File: src/rtl/unary_stream_gen_if.sv
`default_nettype none
// ============================================================================
// Module      : unary_stream_gen_if
// Description : Load handshake, operand, stall and unary stream signals
//               between a unary stream generator and its neighbours.
// Revision    : 1.0 - initial release
// ============================================================================
interface unary_stream_gen_if;
    logic       in_valid;
    logic       in_ready;
    logic [7:0] a_val;
    logic [7:0] b_val;
    logic [7:0] a_len;
    logic [7:0] b_len;
    logic       hold;
    logic       a;
    logic       b;
    logic [1:0] ready;
    logic       busy;
    logic       done;

    // Producer side: issues loads and stalls, observes the streams.
    modport master (
        output in_valid, a_val, b_val, a_len, b_len, hold,
        input  in_ready, a, b, ready, busy, done
    );

    // Generator side.
    modport slave (
        input  in_valid, a_val, b_val, a_len, b_len, hold,
        output in_ready, a, b, ready, busy, done
    );
endinterface
`default_nettype wire

File: src/rtl/unary_stream_gen.sv
`default_nettype none
// ============================================================================
// Module      : unary_stream_gen
// Description : Converts two binary magnitudes into parallel thermometer-coded
//               unary bit streams with per-channel frame length and stall.
// Revision    : 1.0 - initial release
// ============================================================================
module unary_stream_gen (
    input  wire logic         clk,
    input  wire logic         reset,
    unary_stream_gen_if.slave bus
);

    typedef enum logic [1:0] {
        IDLE   = 2'd0,
        STREAM = 2'd1,
        DONE   = 2'd2
    } state_t;

    state_t     r_state;
    state_t     w_state_nxt;
    logic       r_armed;
    logic [7:0] r_a_val;
    logic [7:0] r_b_val;
    logic [7:0] r_a_len;
    logic [7:0] r_b_len;
    logic [7:0] r_a_cnt;
    logic [7:0] r_b_cnt;

    logic       w_load;
    logic       w_a_qual;
    logic       w_b_qual;
    logic [7:0] w_a_cnt_nxt;
    logic [7:0] w_b_cnt_nxt;

    // Qualification, counter advance and next-state decode.
    always_comb begin
        w_state_nxt = r_state;
        w_load      = (r_state == IDLE) && r_armed && bus.in_valid;
        // A channel is qualified while its counter is short of its length;
        // the counter only advances on qualified cycles, so it stops at len.
        w_a_qual    = (r_state == STREAM) && !bus.hold && (r_a_cnt < r_a_len);
        w_b_qual    = (r_state == STREAM) && !bus.hold && (r_b_cnt < r_b_len);
        w_a_cnt_nxt = r_a_cnt + {7'd0, w_a_qual};
        w_b_cnt_nxt = r_b_cnt + {7'd0, w_b_qual};
        case (r_state)
            IDLE: begin
                if (w_load) begin
                    // Empty frame on both channels skips straight to DONE.
                    if ((bus.a_len == 8'd0) && (bus.b_len == 8'd0))
                        w_state_nxt = DONE;
                    else
                        w_state_nxt = STREAM;
                end
            end
            STREAM: begin
                if ((w_a_cnt_nxt == r_a_len) && (w_b_cnt_nxt == r_b_len))
                    w_state_nxt = DONE;
            end
            DONE:    w_state_nxt = IDLE;
            default: w_state_nxt = IDLE;
        endcase
    end

    // State register.
    always_ff @(posedge clk or negedge reset) begin
        if (!reset) r_state <= IDLE;
        else        r_state <= w_state_nxt;
    end

    // in_ready is withheld until the first clock edge seen out of reset.
    always_ff @(posedge clk or negedge reset) begin
        if (!reset) r_armed <= 1'b0;
        else        r_armed <= 1'b1;
    end

    // Operand capture on load; per-channel counters run during the frame.
    always_ff @(posedge clk or negedge reset) begin
        if (!reset) begin
            r_a_val <= 8'd0;
            r_b_val <= 8'd0;
            r_a_len <= 8'd0;
            r_b_len <= 8'd0;
            r_a_cnt <= 8'd0;
            r_b_cnt <= 8'd0;
        end else if (w_load) begin
            r_a_val <= bus.a_val;
            r_b_val <= bus.b_val;
            r_a_len <= bus.a_len;
            r_b_len <= bus.b_len;
            r_a_cnt <= 8'd0;
            r_b_cnt <= 8'd0;
        end else begin
            r_a_cnt <= w_a_cnt_nxt;
            r_b_cnt <= w_b_cnt_nxt;
        end
    end

    // Thermometer bit: 1 while the counter is below the value; values above
    // the length saturate naturally because qualification ends at len.
    assign bus.a        = w_a_qual && (r_a_cnt < r_a_val);
    assign bus.b        = w_b_qual && (r_b_cnt < r_b_val);
    assign bus.ready    = {w_a_qual, w_b_qual};
    assign bus.in_ready = (r_state == IDLE) && r_armed;
    assign bus.busy     = (r_state == STREAM);
    assign bus.done     = (r_state == DONE);

endmodule
`default_nettype wire

File: src/flat_wrapper.sv
// flat-port wrapper written by rule: the top's interface ports become plain ports
module unary_stream_gen_flat 
  (clk, reset, bus_in_valid, bus_a_val, bus_b_val, bus_a_len, bus_b_len, bus_hold, bus_in_ready, bus_a, bus_b, bus_ready, bus_busy, bus_done);
  unary_stream_gen_if bus_i ();
  input  wire logic clk;
  input  wire logic reset;
  input wire logic [$bits(bus_i.in_valid)-1:0] bus_in_valid;
  input wire logic [$bits(bus_i.a_val)-1:0] bus_a_val;
  input wire logic [$bits(bus_i.b_val)-1:0] bus_b_val;
  input wire logic [$bits(bus_i.a_len)-1:0] bus_a_len;
  input wire logic [$bits(bus_i.b_len)-1:0] bus_b_len;
  input wire logic [$bits(bus_i.hold)-1:0] bus_hold;
  output wire logic [$bits(bus_i.in_ready)-1:0] bus_in_ready;
  output wire logic [$bits(bus_i.a)-1:0] bus_a;
  output wire logic [$bits(bus_i.b)-1:0] bus_b;
  output wire logic [$bits(bus_i.ready)-1:0] bus_ready;
  output wire logic [$bits(bus_i.busy)-1:0] bus_busy;
  output wire logic [$bits(bus_i.done)-1:0] bus_done;
  assign bus_i.in_valid = bus_in_valid;
  assign bus_i.a_val = bus_a_val;
  assign bus_i.b_val = bus_b_val;
  assign bus_i.a_len = bus_a_len;
  assign bus_i.b_len = bus_b_len;
  assign bus_i.hold = bus_hold;
  assign bus_in_ready = bus_i.in_ready;
  assign bus_a = bus_i.a;
  assign bus_b = bus_i.b;
  assign bus_ready = bus_i.ready;
  assign bus_busy = bus_i.busy;
  assign bus_done = bus_i.done;
  unary_stream_gen u_core (.clk(clk), .reset(reset), .bus(bus_i));
endmodule
File: config.mk
export PLATFORM = ihp-sg13g2
export DESIGN_NAME = unary_stream_gen_flat
export DESIGN_NICKNAME = d
export VERILOG_FILES = /design/src/rtl/unary_stream_gen_if.sv /design/src/rtl/unary_stream_gen.sv /design/src/flat_wrapper.sv
export SDC_FILE = /design/constraint.sdc
export NUM_CORES = 1
export LEC_CHECK = 0
export BUFFER_PORTS_ARGS = -buffer_cell sg13g2_buf_2
export CAP_MARGIN = 20
export CORE_UTILIZATION = 63
export DETAILED_ROUTE_END_ITERATION = 6
export PLACE_DENSITY = 0.85
export SYNTH_ARGS = -nofsm -noshare
export SYNTH_HDL_FRONTEND = slang
export SYNTH_SLANG_ARGS = --single-unit
File: constraint.sdc
create_clock -name clk -period 2.8 [get_ports clk]
set_input_delay 0.42 -clock clk [delete_from_list [all_inputs] [get_ports clk]]
set_output_delay 0.42 -clock clk [all_outputs]
set_load 0.05 [all_outputs]
==> results of run 1 <==
-- cell usage after synthesis, types with 3 or more instances --
library cell,instances,share of area
dfrbpq_1,51,0.42
o21ai_1,48,0.073
nand2_1,46,0.056
inv_1,40,0.037
nor2_1,28,0.034
a21oi_1,16,0.024
nand2b_1,16,0.024
mux2_1,14,0.043
nand3_1,14,0.021
xnor2_1,14,0.034
nor3_1,13,0.020
a221oi_1,12,0.029
buf_1,12,0.015
nor2b_1,11,0.017
a21o_1,10,0.021
a22oi_1,9,0.016
and2_1,6,0.0092
nand4_1,6,0.011
nor4_1,6,0.011
buf_8,5,0.020
xor2_1,4,0.0098
buf_4,3,0.0073
-- layout make-up --
| class | count | area [um^2] | share of cell area |
|---|---|---|---|
| repair buffers | 68 | 570 | 0.0889 |
| tie cells | 1 | 7.26 | 0.00113 |
| clock buffers | 9 | 131 | 0.0204 |
| clock inverters | 5 | 27.2 | 0.00425 |
| flip-flops and latches | 51 | 2500 | 0.390 |
| multi-input cells | 290 | 2950 | 0.460 |
| inverters | 41 | 225 | 0.0351 |
-- layer usage --
layer,vias to the layer above,part of all wire,wire (um)
Metal1,1533,-,-
Metal5,-,0,0
Metal3,124,0.47,5130
Metal4,0,0.058,639
Metal2,1341,0.47,5190
-- path summary, 6_finish.rpt --
path | start | end
max in group asynchronous | reset | u_core.r_a_len[3]
min in group asynchronous | reset | u_core.r_b_val[5]
worst min-delay path | u_core.r_b_val[7] | u_core.r_b_val[7]
worst min register to register | u_core.r_b_val[7] | u_core.r_b_val[7]
worst max-delay path | u_core.r_a_cnt[2] | bus_a
worst max register to register | u_core.r_a_cnt[2] | u_core.r_state[1]
-- metrics by stage --
step	instances	cell area, um^2
3_3_place_gp	451	6250
2_1_floorplan	404	5940
3_5_place_dp	451	6250
5_1_grt	465	6410
4_1_cts	465	6410
6_report	465	6410
-- flip-flops by register name, indices dropped and copies added (netlist names) --
| register | flops |
|---|---|
| u_core.r_a_cnt | 8 |
| u_core.r_a_len | 8 |
| u_core.r_a_val | 8 |
| u_core.r_b_cnt | 8 |
| u_core.r_b_len | 8 |
| u_core.r_b_val | 8 |
| u_core.r_state | 2 |
| u_core.r_armed | 1 |
-- worst max-delay path: cells and delay by family, from the launching register on --
family | cells | cell delay, ns
AOI/OAI and AO/OA | 4 | 0.59
buffers and inverters | 3 | 0.42
and+or+nand+nor | 2 | 0.32
DFF | 1 | 0.22
-- power groups by stage --
stage               Clock (W)  Sequential (W)  Combinational [W]
global route         0.000319         0.00118           0.000714
floorplan                   0         0.00113           0.000582
detailed placement          0         0.00118           0.000625
global placement            0         0.00118           0.000604
finish               0.000284         0.00117           0.000640
CTS                  0.000291         0.00116           0.000631
-- cell families after synthesis --
| group | count (synthesis) | share of synthesized area |
|---|---|---|
| simple gates | 162 | 0.242 |
| compound gates | 96 | 0.167 |
| buf+inv | 62 | 0.0813 |
| flops | 51 | 0.421 |
| xor+xnor | 18 | 0.0440 |
| mux | 14 | 0.0428 |
| other cells | 1 | 0.00122 |
-- layout by cell type (no fill, tap or decap), types with 2 or more instances in the layout --
cell type  netlist  routed
a21o_1          10      10
a21oi_1         16      16
a221oi_1        12      12
a22oi_1          9       9
and2_1           6       6
and4_1           2       2
buf_1           12      26
buf_2            1      42
buf_4            3       9
dfrbpq_1        51      51
inv_1           40      45
mux2_1          14      14
nand2_1         46      46
nand2b_1        16      16
nand3_1         14      14
nand3b_1         2       2
nand4_1          6       6
nor2_1          28      28
nor2b_1         11      11
nor3_1          13      13
nor3_2           2       2
nor4_1           6       6
nor4_2           2       2
o21ai_1         48      48
or2_1            2       2
or3_1            2       2
xnor2_1         14      14
xor2_1           4       4
==> flow_metrics.tcl, run 1 <==
set metrics [dict create \
    cpPeakStageDelay_ns 0.24 \
    slew_headroom 0.890 \
    use_metal3 0.145 \
    hold_viol 0 \
    whs_ns 0.326 \
    status "completed" \
    finalWirelength_um 11000 \
    place_hpwl_um 8690 \
    rrSetupSlack_ns 0.86 \
    antenna_cells 0 \
    place_ws_ns 0.889 \
    cp-start-kind "flip-flop" \
    fmax_mhz 455 \
    synth_nets 440 \
    cts_sinks 51 \
    ir_drop_mv 3.42 \
    rows 25 \
    drive_above_1_share 0.127 \
    fin_nets 498 \
    power_frac_seq 0.558 \
    cp-end-kind "output pin" \
    grt_usage 0.0877 \
    port_buffers 42 \
    cts.clk_slew.worst_paths_ns 0.05 \
    ys_seq_area_frac 0.421 \
    rsz0062_at_grt "no" \
    power_switching_w 0.000628 \
    r2r_cells 11 \
    yosys_warnings 1 \
    floorplan.initialDensity 0.651 \
    grt_max_degree 9 \
    wl_per_cell_um 23.6 \
    total_power_w 0.00209 \
    ios 43 \
    fin_util 0.703 \
    first_iter_violations 331 \
    swShare 0.300 \
    setup_tns_ns 0 \
    area_growth_pct 7.92 \
    maxSlewViolCount 0 \
    core_mm2 0.00912 \
    hold_buffers 0 \
    cts_buffer_depth 2 \
    whs_path_depth 2 \
    synth.avg_cell_area_um2 14.7 \
    synth.distinct_cells 36 \
    clk_latency_ns 0.23 \
    drcViolationCount 0 \
    final.setup_skew_ns 0.00821 \
    cts_tree "built" \
    antenna_left 0 \
    grt_overflow 0 \
    firstDrtPassIters 4 \
    cts_post_setup_buffers_inserted 0 \
    cts_buffers 9 \
    netlist_instances 404 \
    ys_seq_elements 51 \
    busiest_layer "Metal2" \
    max_cap_viol_count 0 \
    setup_ws_ns 0.603 \
    via_count 2998 \
    required_ns 2.38 \
    tap-cell-count 0 \
    cp_max_fo 5 \
    synth_area_mm2 0.00594 \
    use_metal4 0.00217 \
    power.share.clock 0.136 \
    grt_pass1_wl_um 17500 \
    critical_path_arrival_ns 1.78 \
    finalCritPeriodShare 0.784 \
    die_h_um 132 \
    hold_path.class "reg -> reg" \
    drv_fanout 0 \
    path_class "reg -> out" \
    max_slew.worst_pin.slew_ns 0.275 \
    p_comb_frac 0.306 \
    cts_root_buf "buf_4" \
    vias_per_cell 6.45 \
    cellPowerDensity_mw_per_mm2 327 \
    p_leak_nw 203 \
    gr-usage-metal2 0.211 \
    cellInternalPower_w 0.00147 \
    slowest_stage "o21ai_1" \
    grt_antenna_before_repair 0 \
    synth_flop_cell "dfrbpq_1" \
    grt_pass1_vias 2920 \
    die_w_um 132 \
    path_cells "buf_1 > buf_1 > a221oi_1 > and2_1 > a221oi_1 > o21ai_1 > nand2_1 > a21oi_1 > buf_2" \
    fillers 442 \
    place_congestion 0.535 \
    setup_violations 0 \
    min_period_ns 2.20 \
    htreeDepth 3 \
    cts_resized 0 \
    design.die.area_mm2 0.0174 \
]
Note: power is estimated with default switching activity, not from simulation.
==> inputs of run 2 (changes only) <==
Settings changed: CORE_UTILIZATION 63 to 53, PLACE_DENSITY 0.85 to 0.76.
Clock period 2.8 ns to 1.85 ns, I/O delays scaled along.
==> flow_metrics.tcl, run 2 (synthesized netlist as in run 1, its figures left out) <==
set metrics [dict create \
    status "completed" \
    cts_buffers 9 \
    setup_tns_ns 0 \
    port_buffers 42 \
    max_slew.worst_pin.slew_ns 0.260 \
    max_cap_viol_count 0 \
    antenna_left 0 \
    vias_per_cell 6.15 \
    top_layer "Metal5" \
    die_h_um 141 \
    drive_above_1_share 0.166 \
    grt_pass1_wl_um 18700 \
    antenna_cells 0 \
    ios 43 \
    ir_drop_mv 4.78 \
    final_common_cell "buf_1" \
    wl_metal2_um 5800 \
    slew_headroom 0.896 \
    grt_max_degree 9 \
    finalWirelength_um 11700 \
    place_congestion 0.530 \
    final.setup_skew_ns 0.0119 \
    hold_viol 0 \
    cts_root_buf "buf_4" \
    maxSlewViolCount 0 \
    critical_path_arrival_ns 1.45 \
    wl_per_cell_um 23.4 \
    path_class "reg -> out" \
    cellPowerDensity_mw_per_mm2 491 \
    layout_common_cells "buf_1 (51), buf_2 (49), o21ai_1 (48)" \
    firstDrtPassIters 4 \
    setup_ws_ns 0.122 \
    via_count 3067 \
    setup_violations 0 \
    core_mm2 0.0107 \
    wl_metal4_um 511 \
    grt_overflow 0 \
    cp-end-kind "output pin" \
    fillers 547 \
    grt_usage 0.0817 \
    cp_max_fo 6 \
    fmax_mhz 579 \
    htreeDepth 3 \
    clk_latency_ns 0.24 \
    place_hpwl_um 9160 \
    cts_tree "built" \
    hold_path.class "in -> reg" \
    tap-cell-count 0 \
    cts_sinks 51 \
    cts.clk_slew.worst_paths_ns 0.06 \
    floorplan.initialDensity 0.553 \
    drcViolationCount 0 \
    metal3_length_um 5350 \
    place_ws_ns 0.0912 \
    rows 27 \
    cts_buffer_depth 2 \
    grt_antenna_before_repair 0 \
    required_ns 1.57 \
    first_iter_violations 216 \
    finalCritPeriodShare 0.934 \
    drv_fanout 0 \
    design.die.area_mm2 0.0198 \
    cp-start-kind "flip-flop" \
    area_growth_pct 13.4 \
    min_period_ns 1.73 \
    die_w_um 141 \
    grt_pass1_vias 3123 \
    p_leak_nw 284 \
    fin_nets 532 \
]
==> run 2: cell count changes in the layout (fill, tap and decap cells not counted), sizes merged <==
cell | previous run | this run
buf | 77 | 111
==> run 2: timing repair <==
action                                 in CTS  in global routing
pin swaps                                   2                 11
hold buffers                                0                  0
setup buffers                               4                 20
setup endpoints to repair                   4                  7
resized for setup                           3                 19
endpoints found under the hold margin       0                  0
==> run 2: metrics by stage <==
stage	instance area [um^2]	hold WS (ns)	power, W	utilization	cells
final	6730	0.192	0.00331	0.628	499
after global routing	6730	0.173	0.00349	0.628	499
after CTS	6530	0.187	0.00321	0.608	479
after detailed placement	6330	0.299	0.00276	0.590	461
after global placement	6330	0.298	0.00275	0.590	461
after floorplan	5940	0.290	0.00260	-	404
==> run 2: per-layer routing <==
layer	global-route usage	vias to the layer above
Metal4	0.00282	5
Metal2	0.197	1354
Metal5	0	-
Metal1	-	1609
Metal3	0.135	99
==> run 2: worst max-delay path: stages (launching register included) <==
cell	delay, ns
dfrbpq_2	0.20
inv_2	0.04
a221oi_1	0.19
and2_1	0.14
a221oi_1	0.07
buf_2	0.12
o21ai_1	0.13
nand2_2	0.11
a21oi_2	0.10
buf_8	0.11
==> run 2: path summary, 6_finish.rpt <==
path / startpoint / endpoint / slack [ns] / cells past startpoint
max in group asynchronous: reset / u_core.r_b_val[6] / 1.11 / 3
setup / recovery: u_core.r_a_len[4] / bus_a / 0.12 / 9
hold / removal: bus_a_len[2] / u_core.r_a_len[2] / 0.19 / 3
hold reg to reg: u_core.r_a_cnt[7] / u_core.r_a_cnt[7] / 0.32 / 2
setup reg to reg: u_core.r_state[1] / u_core.r_state[1] / 0.14 / 9
min in group asynchronous: reset / u_core.r_a_val[4] / 0.28 / 1
==> run 2: area by class of cell <==
type	instances	area [um^2]	share of cell area
clock inverter	5	27.2	0.00404
timing repair buffer	102	853	0.127
clock buffer	9	131	0.0194
inverter	41	229	0.0340
multi-input combinational	290	2980	0.442
tie	1	7.26	0.00108
sequential	51	2510	0.373
==> run 2: power by group <==
part | internal (W) | total, W | switching [W]
Combinational | 0.000489 | 0.00109 | 0.000605
Sequential | 0.00164 | 0.00177 | 0.000138
Clock | 0.000188 | 0.000436 | 0.000248
